File: src/rtl/pipe_scheduler_pkg.sv
// ----------------------------------------------------------------------------
// game_pkg
//   Shared types and helpers for the pipe scheduler of the LED-matrix bird
//   game.
//   - game_state_t : IDLE / RUN / OVER game phases
//   - ROWS         : default rows per column (width of the 'next' column)
//   - SCORE_W      : score width (saturating 8-bit counter)
//   - LFSR_TAPS    : Galois feedback mask of the gap generator
//   - lfsr_step()  : one Galois LFSR advance
//   - gap_base()   : lowest open row of a pipe, given three random bits
// ----------------------------------------------------------------------------
package game_pkg;

    typedef enum logic [1:0] {
        IDLE = 2'd0,
        RUN  = 2'd1,
        OVER = 2'd2
    } game_state_t;

    localparam int         ROWS      = 8;
    localparam int         SCORE_W   = 8;
    localparam logic [7:0] LFSR_TAPS = 8'hB8;

    // Right-shifting Galois form: the bit falling out of the bottom folds
    // back through the tap mask. A non-zero state never becomes zero.
    function automatic logic [7:0] lfsr_step(input logic [7:0] q);
        return (q >> 1) ^ (q[0] ? LFSR_TAPS : 8'h00);
    endfunction

    // Three random bits give 0..7; values that would push the gap past the
    // top row are folded back down so the gap always fits in the column.
    function automatic int gap_base(input logic [2:0] g, input int rows,
                                    input int gap_height);
        int base;
        base = int'(g);
        if (base > rows - gap_height) begin
            base = base - (rows - gap_height + 1);
        end
        return base;
    endfunction

endpackage

File: src/rtl/pipe_scheduler_if.sv
// ----------------------------------------------------------------------------
// pipe_scheduler_if
//   Game-control bundle between the pipe scheduler and the rest of the game
//   (input debouncer, collision detector, column shifters).
//   start       : one-cycle debounced pulse, begins a game or clears OVER
//   collide     : bird overlaps a lit pipe pixel (level)
//   ongoing     : game active; shifters clear while low
//   gameOver    : freeze request to the shifters
//   scroll_tick : one-cycle strobe, a column is committed to 'next'
//   next        : incoming rightmost column, 1 = lit pipe pixel
//   score       : pipes passed, saturating
//   modport master : the scheduler
//   modport slave  : the game environment around it
// ----------------------------------------------------------------------------
interface pipe_scheduler_if #(
    parameter int ROWS = game_pkg::ROWS
) ();
    import game_pkg::*;

    logic               start;
    logic               collide;
    logic               ongoing;
    logic               gameOver;
    logic               scroll_tick;
    logic [ROWS-1:0]    next;
    logic [SCORE_W-1:0] score;

    modport master (
        input  start, collide,
        output ongoing, gameOver, scroll_tick, next, score
    );

    modport slave (
        output start, collide,
        input  ongoing, gameOver, scroll_tick, next, score
    );

endinterface

File: src/rtl/pipe_scheduler_lfsr8.sv
// ----------------------------------------------------------------------------
// lfsr8
//   8-bit Galois LFSR (taps 8'hB8) that advances on every clock in every game
//   state, so the moment the player presses start decides the gap sequence.
//   clk   in  1  clock
//   reset in  1  synchronous, active-high; loads seed
//   seed  in  8  non-zero reset value
//   q     out 8  current LFSR state
// ----------------------------------------------------------------------------
module lfsr8
    import game_pkg::*;
(
    input  logic       clk,
    input  logic       reset,
    input  logic [7:0] seed,
    output logic [7:0] q
);

    // NOTE: clocked state is written with <= so every flop samples the
    // pre-edge values, independent of process evaluation order.
    always_ff @(posedge clk) begin
        if (reset) begin
            q <= seed;
        end else begin
            q <= lfsr_step(q);
        end
    end

endmodule

File: src/rtl/pipe_scheduler.sv
// ----------------------------------------------------------------------------
// pipe_scheduler
//   Game-level sequencer for the scrolling pipe datapath. Runs the
//   IDLE/RUN/OVER game FSM, paces the scroll with a TICK_DIV divider, emits
//   the rightmost column (a pipe with a pseudo-random gap every PIPE_SPACING
//   steps, blank otherwise) and scores each pipe once it has travelled
//   BIRD_LAG steps to the bird column.
//   clk    in   1           clock
//   reset  in   1           synchronous, active-high
//   bus    master modport   start/collide in; ongoing, gameOver,
//                           scroll_tick, next, score out
//   All outputs are registered except scroll_tick, which is decoded from
//   the state, the tick counter and collide.
// ----------------------------------------------------------------------------
module pipe_scheduler
    import game_pkg::*;
#(
    parameter int         ROWS         = game_pkg::ROWS,
    parameter int         TICK_DIV     = 256,
    parameter int         PIPE_SPACING = 4,
    parameter int         GAP_HEIGHT   = 3,
    parameter int         BIRD_LAG     = 7,
    parameter logic [7:0] LFSR_SEED    = 8'hB8
) (
    input  logic             clk,
    input  logic             reset,
    pipe_scheduler_if.master bus
);

    localparam int TICK_W = $clog2(TICK_DIV);
    localparam int COL_W  = $clog2(PIPE_SPACING);

    localparam logic [TICK_W-1:0] TICK_LAST = TICK_W'(TICK_DIV - 1);
    localparam logic [COL_W-1:0]  COL_LAST  = COL_W'(PIPE_SPACING - 1);

    game_state_t        state_q;
    game_state_t        state_d;
    logic               ongoing_q;
    logic               game_over_q;
    logic               scroll_tick;
    logic [TICK_W-1:0]  tick_cnt_q;
    logic [COL_W-1:0]   col_cnt_q;
    logic [BIRD_LAG-1:0] lag_q;
    logic [ROWS-1:0]    next_q;
    logic [SCORE_W-1:0] score_q;
    logic [7:0]         lfsr_q;
    logic [ROWS-1:0]    pipe_col;
    logic               pipe_now;
    int                 base;

    lfsr8 u_lfsr (
        .clk   (clk),
        .reset (reset),
        .seed  (LFSR_SEED),
        .q     (lfsr_q)
    );

    // Pipe column for the current LFSR value: all rows lit except a
    // GAP_HEIGHT-tall opening starting at 'base'.
    always_comb begin
        pipe_col = '1;
        base     = gap_base(lfsr_q[2:0], ROWS, GAP_HEIGHT);
        for (int r = 0; r < ROWS; r++) begin
            if (r >= base && r < base + GAP_HEIGHT) begin
                pipe_col[r] = 1'b0;
            end
        end
    end

    assign pipe_now = (col_cnt_q == '0);

    // Next-state and scroll strobe. collide beats a same-cycle tick, so the
    // column under the bird is never shifted away on the losing step.
    // NOTE: every signal written here gets a default first; a path that
    // leaves one unassigned would infer a latch.
    always_comb begin
        state_d     = state_q;
        scroll_tick = 1'b0;
        unique case (state_q)
            IDLE: begin
                if (bus.start) state_d = RUN;
            end
            RUN: begin
                if (bus.collide) begin
                    state_d = OVER;
                end else if (tick_cnt_q == TICK_LAST) begin
                    scroll_tick = 1'b1;
                end
            end
            OVER: begin
                if (bus.start) state_d = IDLE;
            end
            default: state_d = IDLE;
        endcase
    end

    always_ff @(posedge clk) begin
        if (reset) begin
            state_q     <= IDLE;
            ongoing_q   <= 1'b0;
            game_over_q <= 1'b0;
            tick_cnt_q  <= '0;
            col_cnt_q   <= '0;
            lag_q       <= '0;
            next_q      <= '0;
            score_q     <= '0;
        end else begin
            state_q <= state_d;
            // OVER keeps ongoing high so the shifters freeze instead of clearing.
            ongoing_q   <= (state_d != IDLE);
            game_over_q <= (state_d == OVER);

            unique case (state_q)
                RUN: begin
                    if (!bus.collide) begin
                        tick_cnt_q <= (tick_cnt_q == TICK_LAST) ? '0
                                                                : tick_cnt_q + 1'b1;
                        if (scroll_tick) begin
                            // Loaded on the tick so it is stable when the
                            // shifter samples at its count==0.
                            next_q    <= pipe_now ? pipe_col : '0;
                            col_cnt_q <= (col_cnt_q == COL_LAST) ? '0
                                                                 : col_cnt_q + 1'b1;
                            // A pipe flag leaving the top of the lag line has
                            // just reached the bird column.
                            lag_q <= (lag_q << 1) | BIRD_LAG'(pipe_now);
                            if (lag_q[BIRD_LAG-1] && score_q != '1) begin
                                score_q <= score_q + 1'b1;
                            end
                        end
                    end
                end
                OVER: begin
                    if (bus.start) begin
                        tick_cnt_q <= '0;
                        col_cnt_q  <= '0;
                        lag_q      <= '0;
                        next_q     <= '0;
                        score_q    <= '0;
                    end
                end
                default: begin
                    // IDLE parks everything at its reset value so RUN
                    // always starts from a clean divider and column phase.
                    tick_cnt_q <= '0;
                    col_cnt_q  <= '0;
                    lag_q      <= '0;
                    next_q     <= '0;
                    score_q    <= '0;
                end
            endcase
        end
    end

    assign bus.ongoing     = ongoing_q;
    assign bus.gameOver    = game_over_q;
    assign bus.scroll_tick = scroll_tick;
    assign bus.next        = next_q;
    assign bus.score       = score_q;

endmodule

File: src/flat_wrapper.sv
// flat-port wrapper written by rule: the top's interface ports become plain ports
module pipe_scheduler_flat import game_pkg::*;
#(
    parameter int         ROWS         = game_pkg::ROWS,
    parameter int         TICK_DIV     = 256,
    parameter int         PIPE_SPACING = 4,
    parameter int         GAP_HEIGHT   = 3,
    parameter int         BIRD_LAG     = 7,
    parameter logic [7:0] LFSR_SEED    = 8'hB8
)
  (clk, reset, bus_start, bus_collide, bus_ongoing, bus_gameOver, bus_scroll_tick, bus_next, bus_score);
  pipe_scheduler_if #(.ROWS(ROWS)) bus_i ();
  input  logic clk;
  input  logic reset;
  input wire logic [$bits(bus_i.start)-1:0] bus_start;
  input wire logic [$bits(bus_i.collide)-1:0] bus_collide;
  output wire logic [$bits(bus_i.ongoing)-1:0] bus_ongoing;
  output wire logic [$bits(bus_i.gameOver)-1:0] bus_gameOver;
  output wire logic [$bits(bus_i.scroll_tick)-1:0] bus_scroll_tick;
  output wire logic [$bits(bus_i.next)-1:0] bus_next;
  output wire logic [$bits(bus_i.score)-1:0] bus_score;
  assign bus_i.start = bus_start;
  assign bus_i.collide = bus_collide;
  assign bus_ongoing = bus_i.ongoing;
  assign bus_gameOver = bus_i.gameOver;
  assign bus_scroll_tick = bus_i.scroll_tick;
  assign bus_next = bus_i.next;
  assign bus_score = bus_i.score;
  pipe_scheduler #(.ROWS(ROWS), .TICK_DIV(TICK_DIV), .PIPE_SPACING(PIPE_SPACING), .GAP_HEIGHT(GAP_HEIGHT), .BIRD_LAG(BIRD_LAG), .LFSR_SEED(LFSR_SEED)) u_core (.clk(clk), .reset(reset), .bus(bus_i));
endmodule
File: config.mk
export PLATFORM = asap7
export DESIGN_NAME = pipe_scheduler_flat
export DESIGN_NICKNAME = d
export VERILOG_FILES = /design/src/rtl/pipe_scheduler_pkg.sv /design/src/rtl/pipe_scheduler_if.sv /design/src/rtl/pipe_scheduler_lfsr8.sv /design/src/rtl/pipe_scheduler.sv /design/src/flat_wrapper.sv
export SDC_FILE = /design/constraint.sdc
export NUM_CORES = 1
export LEC_CHECK = 0
export ABC_CLOCK_PERIOD_IN_PS = 430
export BUFFER_PORTS_ARGS = -buffer_cell BUFx2_ASAP7_75t_R
export CORE_MARGIN = 2
export CORE_UTILIZATION = 58
export CORNER = TC
export DETAILED_ROUTE_END_ITERATION = 12
export GPL_ROUTABILITY_DRIVEN = 0
export PLACE_DENSITY = 0.89
export SLEW_MARGIN = 10
export SYNTH_ARGS = -nofsm -noshare
export SYNTH_HDL_FRONTEND = slang
export SYNTH_SLANG_ARGS = --single-unit
File: constraint.sdc
# times in ps, capacitances in fF
create_clock -name clk -period 430 [get_ports clk]
set_clock_uncertainty 15 [all_clocks]
set_input_delay 107.5 -clock clk [delete_from_list [all_inputs] [get_ports clk]]
set_output_delay 107.5 -clock clk [all_outputs]
set_load 1 [all_outputs]
# == Yosys cells after proc, flatten, opt, wreduce, memory -nomap -nowiden ==
# Index checks and enable logic that the tools add are counted.
# totals
regBits,45
out_inout_bits,19
# op_classes
n_addsub,5
order_cmp,17
n_bitwise,2
n_eq_ne,10
n_mux,38
n_reduce_logical,15
# ops
op,count
$ge 4x32->1 const A,4
$lt 4x32->1 const A,4
$mux 8,10
$ge 3x32->1 const A,2
$lt 3x32->1 const A,2
$pmux 8 s2,3
$add 32x3->32 const B,1
$ge 1x32->1 const A,1
$ge 2x32->1 const A,1
$lt 1x32->1 const A,1
$lt 2x32->1 const A,1
$mux 32,1
$mux 7,3
$add 8x1->8 const B,2
$mux 2,7
$pmux 7 s2,1
$mux 1,11
$logic_and 1x1->1,9
$eq 8x8->1 const B,1
$ne 8x8->1 const B,1
$xor 7x8->8,1
$or 7x1->7,1
$eq 2x2->1 const B,3
$ne 2x2->1 const B,3
other kinds (12),13

# == Depth between registers and ports, before layout ==
# Gate-level depths: netlist (run 1).
# logic_depth
ltp_word,10
ltp_mapped,9
depth_no_buf,5

# == Cells and area by module ==
# Synthesis (run 1) repeated with hierarchy kept, for this count alone.
# unflattened
hier_cells,243
area_unflattened_um2,31.551
# by_module_without_submodules
mod,cells_each,area_each_um2,n_inst,seq_area_each_um2
pipe_scheduler,202,26.142,1,10.498
lfsr8,41,5.409,1,2.333

# == Least setup slack after synthesis (run 1) ==
# No wires, ideal clock.
# synth_timing
path_type,reg2reg
from,register u_core.tick_cnt_q[0]
to,register u_core.next_q[6] (netlist: u_core.bus.next[6])
path_stages_with_launch,7
required_ps,393.7
synth_period_minus_slack_ps,341.2
setup_ps,21.3
arrival_time_ps,304.9
setup_slack_ps,88.8
cell_sequence,DFFHQNx1 OR5x1 OR4x1 OR3x2 OR5x1 BUFx6f OAI22x1
# synth_via
elab_chain_cells,6
# synth_rtl
item,line_no,source
"start, declared",pipe_scheduler.sv:41,logic [TICK_W-1:0] tick_cnt_q;
"start signal, assigned",pipe_scheduler.sv:116,tick_cnt_q <= (tick_cnt_q == TICK_LAST) ? '0
$eq 8x8->1,pipe_scheduler.sv:86,end else if (tick_cnt_q == TICK_LAST) begin
$mux 1,pipe_scheduler.sv:86,
$mux 1,pipe_scheduler.sv:84,if (bus.collide) begin
$mux 1,pipe_scheduler.sv:79,unique case (state_q)
$ne 2x2->1 (no source line),--,
$reduce_and 3->1 (no source line),--,
"end signal, assigned",pipe_scheduler.sv:121,next_q <= pipe_now ? pipe_col : '0;
"end, declared",pipe_scheduler.sv:44,logic [ROWS-1:0] next_q;
# No other way between the ends.
# A chain may end at the register's enable or synchronous reset.

==> run_results.csv, run 1 <==
group,metric,value,unit
run_status,status,"complete, no violations",
finish,n_antenna_cell,0,
place,place_hpwl,325,µm
logic_synthesis,synth_cells,205,
global_routing,grt_pass1_wl,727,µm
place,portBuffers,22,
pwr,ir_worst_vdd,1780,µV
floorplanning,die_y,11.0,µm
critical_path,start_kind,"register",
sta,slew_headroom,0.652,
routing,vias,1853,
clock_network,cts-resized-gates,0,
clock_network,cts_sinks,44,
job,maxCapViolCount,0,
hold_path,holdCritPathClass,"register to register",
finish,finalNetCount,230,
clock_network,ctsHoldBuffers,0,
global_routing,grt_usage,0.0449,
critical_path,max_stage_delay,87,ps
clock_network,insertion_delay,56,ps
routing,wl_per_cell,1.60,µm
sta,period_needed,403,ps
routing,vias_per_cell,6.69,
sta,hold_violations,0,
sta,final.setup.worst_slack,26.7,ps
logic_synthesis,ys_types,30,
pwr,powerDensity,6520,mW/mm²
finish,layout-drive-gt1-share,0.256,
routing,wl,444,µm
critical_path,critPathKind,"register to primary output",
logic_synthesis,synth_top_area_share,0.452,
pwr,p_comb_frac,0.097,
pwr,power.switching,0.0549,mW
global_routing,grt_max_degree,17,
critical_path,end_kind,"primary output",
clock_network,htree_levels,2,
sta,fin_crit_sh,0.938,
logic_synthesis,synth_nets,209,
logic_synthesis,synth_top_cell_by_area,"DFFHQNx1",
floorplanning,die-area,121,µm²
critical_path,cp.required,308,ps
sta,clock.fmax,2.48,GHz
floorplanning,rows,25,
sta,setup_violations,0,
pwr,leakagePower,26.2,nW
sta,worstMarginPinSlew,111,ps
pwr,seqPwrFrac,0.611,
floorplanning,fp.coreArea,46.7,µm²
pwr,swShare,0.269,
floorplanning,start_util,0.609,
global_routing,grt_pass1_vias,1682,
logic_synthesis,synth_seq_area_share,0.452,
clock_network,cts_tree,"built",
routing,drc,0,
floorplanning,io_pins,23,
clock_network,clock-root-buffer,"BUFx2",
critical_path,crit_slowest_cell,"DFFHQNx1",
clock_network,clk_path_buf_depth,2,
routing,ant_nets,0,
global_routing,grt-ovfl-total,0,
pwr,p_int,0.150,mW
place,place_worst_setup_slack,60.2,ps
floorplanning,dieWidth,11.0,µm
logic_synthesis,synth.area.top_cells,"DFFHQNx1 (45%), OAI22x1 (8.2%), AND3x1 (4.6%)",
critical_path,crit_arrival,281,ps
logic_synthesis,ys_ff_latch,44,
clock_network,cts_setup_buffers,0,
sta,rsz0062_at_grt,"false",
clock_network,cts_made_buffers,5,
routing,drt_iter0_drc,40,
pwr,p_clk_frac,0.292,
critical_path,cp_cell_sequence,"INVx2 -> OR3x1 -> OR5x1 -> INVx1 -> BUFx2",
logic_synthesis,syn_avg_cell_area,0.139,µm²
routing,first_pass_iters,4,
critical_path,cp_max_fo,9,
logic_synthesis,syn_area,28.4,µm²
clock_network,path_clk_slew,42,ps
logic_synthesis,ys.warnings.count,1,
finish,syn2layout_area_growth,10.5,%
sta,drv_slew,0,
pwr,finalPower,0.205,mW
sta,fin_tns_setup,0,ps
## synth_stat cells
cell	count
BUFx3	3
OR2x2	3
OR4x1	3
AND5x1	2
OR3x2	1
XOR2x2	2
OAI21x1	7
NOR3x1	2
OR3x1	8
OR5x1	7
AND4x1	2
OAI22x1	16
AOI22x1	1
AND3x1	15
BUFx2	6
OA21x2	7
NAND2x2	1
NAND2x1	10
INVx2	1
INVx1	26
AOI21x1	3
AO221x1	1
OA211x2	1
AO21x1	5
BUFx6f	2
NOR2x1	9
XNOR2x2	3
AND2x2	6
DFFHQNx1	44
AO32x1	8
## flip-flops by register name, summed over array words and instances (netlist names)
signal / flops
u_core.bus.ongoing: 1
u_core.tick_cnt_q: 8
u_core.state_q: 1
u_core.bus.next: 8
u_core.col_cnt_q: 2
u_core.u_lfsr.q: 8
u_core.bus.score: 8
u_core.bus.gameOver: 1
u_core.lag_q: 7
## path summary, 6_finish.rpt
kind / from / endpoint / slack, ps / depth (start not counted)
max: u_core.bus.gameOver$_SDFF_PP0_ / bus_scroll_tick / 27 / 5
max reg2reg: u_core.tick_cnt_q[0]$_SDFFE_PP0P_ / u_core.bus.next[6]$_SDFFE_PP0P_ / 51 / 5
min reg2reg: u_core.u_lfsr.q[2]$_SDFF_PP0_ / u_core.u_lfsr.q[1]$_SDFF_PP0_ / 33 / 1
min: u_core.u_lfsr.q[2]$_SDFF_PP0_ / u_core.u_lfsr.q[1]$_SDFF_PP0_ / 33 / 1
## logic make-up after synthesis
kind of cell           count (synthesis)  share of synthesized area
flip-flops                            44                      0.452
AND/OR/NAND/NOR                       69                      0.232
buffers and inverters                 38                     0.0770
AO/OA/AOI/OAI                         49                      0.211
XOR/XNOR                               5                     0.0282
## stage by stage
step	cell area (µm²)	hold WS [ps]	util	instances
after floorplan	28.4	33.5	-	205
after global placement	30.7	34.2	0.659	269
after detailed placement	30.7	35.1	0.659	269
after CTS	31.4	33.3	0.673	277
after global routing	31.4	35.5	0.673	277
final	31.4	32.9	0.673	277
## worst max-delay path: cells and delay by family (launching register included)
| kind | cells | cell delay, ps |
|---|---|---|
| buf+inv | 3 | 47 |
| simple gates | 2 | 92 |
| flops | 1 | 87 |
## area by class of cell
| cell class | count | area, µm² |
|---|---|---|
| multi-input cells | 123 | 13.4 |
| well taps | 50 | 1.46 |
| inverters | 27 | 1.20 |
| fillers | 255 | 15.3 |
| flip-flops and latches | 44 | 12.8 |
| clock buffers | 6 | 0.481 |
| clock inverters | 2 | 0.175 |
| repair buffers | 25 | 1.87 |
## power groups by stage
stage | clock network (mW) | registers, mW | logic, mW
6_report | 0.0598 | 0.125 | 0.0198
5_1_grt | 0.0634 | 0.125 | 0.0208
4_1_cts | 0.0605 | 0.125 | 0.0198
3_5_place_dp | 0 | 0.131 | 0.0196
3_3_place_gp | 0 | 0.130 | 0.0195
2_1_floorplan | 0 | 0.130 | 0.0184
## per-layer routing
metal | GRT usage | routed length [µm]
M7 | 0 | 0
M6 | 0 | 0
M5 | 0.0159 | 15
M4 | 0.0210 | 41
M3 | 0.0867 | 220
M2 | 0.0952 | 166
## placed cells by master (no fill, tap or decap), types with 2 or more instances in the layout
cell type / count
AND2x2: 6
DFFHQNx1: 44
NAND2x1: 10
INVx1: 26
AOI21x1: 3
XNOR2x2: 3
AND3x1: 15
AND4x1: 2
OA21x2: 7
AO21x1: 5
OR5x1: 7
OR2x2: 3
BUFx3: 3
OR4x1: 3
XOR2x2: 2
NOR3x1: 2
OAI22x1: 16
BUFx2: 27
OAI21x1: 7
OR3x1: 8
AND5x1: 2
NOR2x1: 9
AO32x1: 8
Note: power is estimated with default switching activity, not from simulation.
==> run 2: changes to the inputs <==
MAX_ROUTING_LAYER = M5   (was default)
==> run 2 against run 1 <==
  * Final cell count is the same
  * First-iteration DRC count rose by 25%
  * Sequential power about the same
  * Global-route usage rose by 1.5 points
  * Non-clock buffer count unchanged
  * Combinational power barely moved
  * Setup slack got worse by 6.2 ps
==> run_results.csv, run 2 (synthesis results as in run 1) <==
group,metric,value,unit
run_status,status,"complete, no violations",
finish,layout_commonest_cell,"DFFHQNx1",
critical_path,cp_max_fo,9,
clock_network,cts-resized-gates,0,
critical_path,r2r-start,"u_core.tick_cnt_q[0]$_SDFFE_PP0P_",
finish,fill_cells,238,
routing,drc,0,
clock_network,htree_levels,2,
routing,vias_per_cell,6.77,
routing,ant_nets,0,
critical_path,start_kind,"register",
clock_network,path_clk_slew,45,ps
sta,final.setup.worst_slack,20.5,ps
sta,clock.fmax,2.44,GHz
finish,finalNetCount,230,
floorplanning,dieWidth,11.0,µm
clock_network,cts_setup_buffers,0,
place,place_worst_setup_slack,59.2,ps
clock_network,cts_sinks,44,
critical_path,rrSetupSlack,52,ps
critical_path,critPathKind,"register to primary output",
pwr,leakagePower,26.8,nW
finish,register_area,12.8,µm²
finish,multi_input_area,13.4,µm²
finish,n_antenna_cell,0,
floorplanning,rows,25,
clock_network,cts_tree,"built",
critical_path,crit_arrival,287,ps
place,place_hpwl,333,µm
sta,worstMarginPinSlew,108,ps
global_routing,grt_max_degree,17,
clock_network,insertion_delay,57,ps
floorplanning,die_y,11.0,µm
critical_path,crit_path_start,"u_core.bus.gameOver$_SDFF_PP0_",
clock_network,cts_made_buffers,5,
routing,wl,448,µm
global_routing,grt_usage,0.0594,
finish,syn2layout_area_growth,11.7,%
sta,slew_headroom,0.664,
clock_network,clock-root-buffer,"BUFx2",
pwr,finalPower,0.225,mW
sta,drv_slew,0,
global_routing,grt-ovfl-total,0,
job,maxCapViolCount,0,
floorplanning,die-area,121,µm²
clock_network,clk_path_buf_depth,2,
floorplanning,start_util,0.609,
sta,period_needed,409,ps
hold_path,holdCritPathClass,"register to register",
floorplanning,fp.coreArea,46.7,µm²
sta,fin_tns_setup,0,ps
finish,final_cell_mix,"DFFHQNx1 (44), BUFx2 (27), INVx1 (26)",
finish,layout-drive-gt1-share,0.256,
pwr,powerDensity,7100,mW/mm²
sta,holdWs,29.0,ps
hold_path,min-delay-start,"u_core.u_lfsr.q[3]$_SDFF_PP1_",
global_routing,grt_pass1_vias,1674,
place,portBuffers,22,
hold_path,whs_endpoint,"u_core.u_lfsr.q[2]$_SDFF_PP0_",
sta,setup_violations,0,
critical_path,cp.required,308,ps
critical_path,r2r_end,"u_core.bus.next[6]$_SDFFE_PP0P_",
critical_path,end_kind,"primary output",
routing,vias,1876,
critical_path,worstRegToRegCells,5,
routing,first_pass_iters,2,
routing,drt_iter0_drc,50,
global_routing,grt_pass1_wl,735,µm
sta,rsz0062_at_grt,"false",
sta,hold_violations,0,
sta,fin_crit_sh,0.952,
clock_network,ctsHoldBuffers,0,
floorplanning,io_pins,23,
routing,wl_per_cell,1.62,µm
hold_path,holdPathStages,1,
pwr,ir_worst_vdd,1800,µV
[run 2: cell types whose count changed in the layout (fill, tap and decap cells not counted)]
cell    delta
BUFx24     +1
BUFx4f     -1
INVx5      -1
INVx6      +1
[run 2: worst max path at each step]
stage | to | slack, ps | cells after the start
final | bus_scroll_tick | 21 | 5
after global routing | bus_scroll_tick | 8 | 5
after CTS | bus_scroll_tick | 19 | 5
after detailed placement | bus_scroll_tick | 59 | 5
after global placement | bus_scroll_tick | 60 | 5
after floorplan | u_core.bus.next[6]$_SDFFE_PP0P_ | 89 | 6
[run 2: worst max-delay path, cell delays in order (launching register included)]
cell,delay (ps)
DFFHQNx1,89
INVx2,17
OR3x1,42
OR5x1,50
INVx1,11
BUFx2,19
[run 2: area by class of cell]
type | count | area share
flip-flops and latches | 44 | 0.404
well taps | 50 | 0.0460
clock buffers | 6 | 0.0253
repair buffers | 25 | 0.0588
clock inverters | 2 | 0.00597
inverters | 27 | 0.0377
multi-input cells | 123 | 0.422
[run 2: stage by stage]
stage           util  cells  area, µm²
2_1_floorplan      -    205       28.4
3_3_place_gp   0.659    269       30.7
3_5_place_dp   0.659    269       30.7
4_1_cts        0.680    277       31.7
5_1_grt        0.680    277       31.7
6_report       0.680    277       31.7
[run 2: metal layers]
| layer | share of wire | GRT usage | vias to the layer above | routed length (µm) |
|---|---|---|---|---|
| M7 | 0 | - | - | 0 |
| M2 | 0.37 | 0.0961 | 982 | 167 |
| M5 | 0.040 | 0.0199 | 0 | 18 |
| M3 | 0.50 | 0.0884 | 107 | 222 |
| M1 | - | - | 766 | - |
| M4 | 0.089 | 0.0184 | 21 | 40 |
| M6 | 0 | - | 0 | 0 |
[run 2: where the power goes]
| part | switching [mW] | internal, mW |
|---|---|---|
| Clock | 0.0429 | 0.0376 |
| Combinational | 0.0114 | 0.00835 |
| Sequential | 0.00238 | 0.123 |
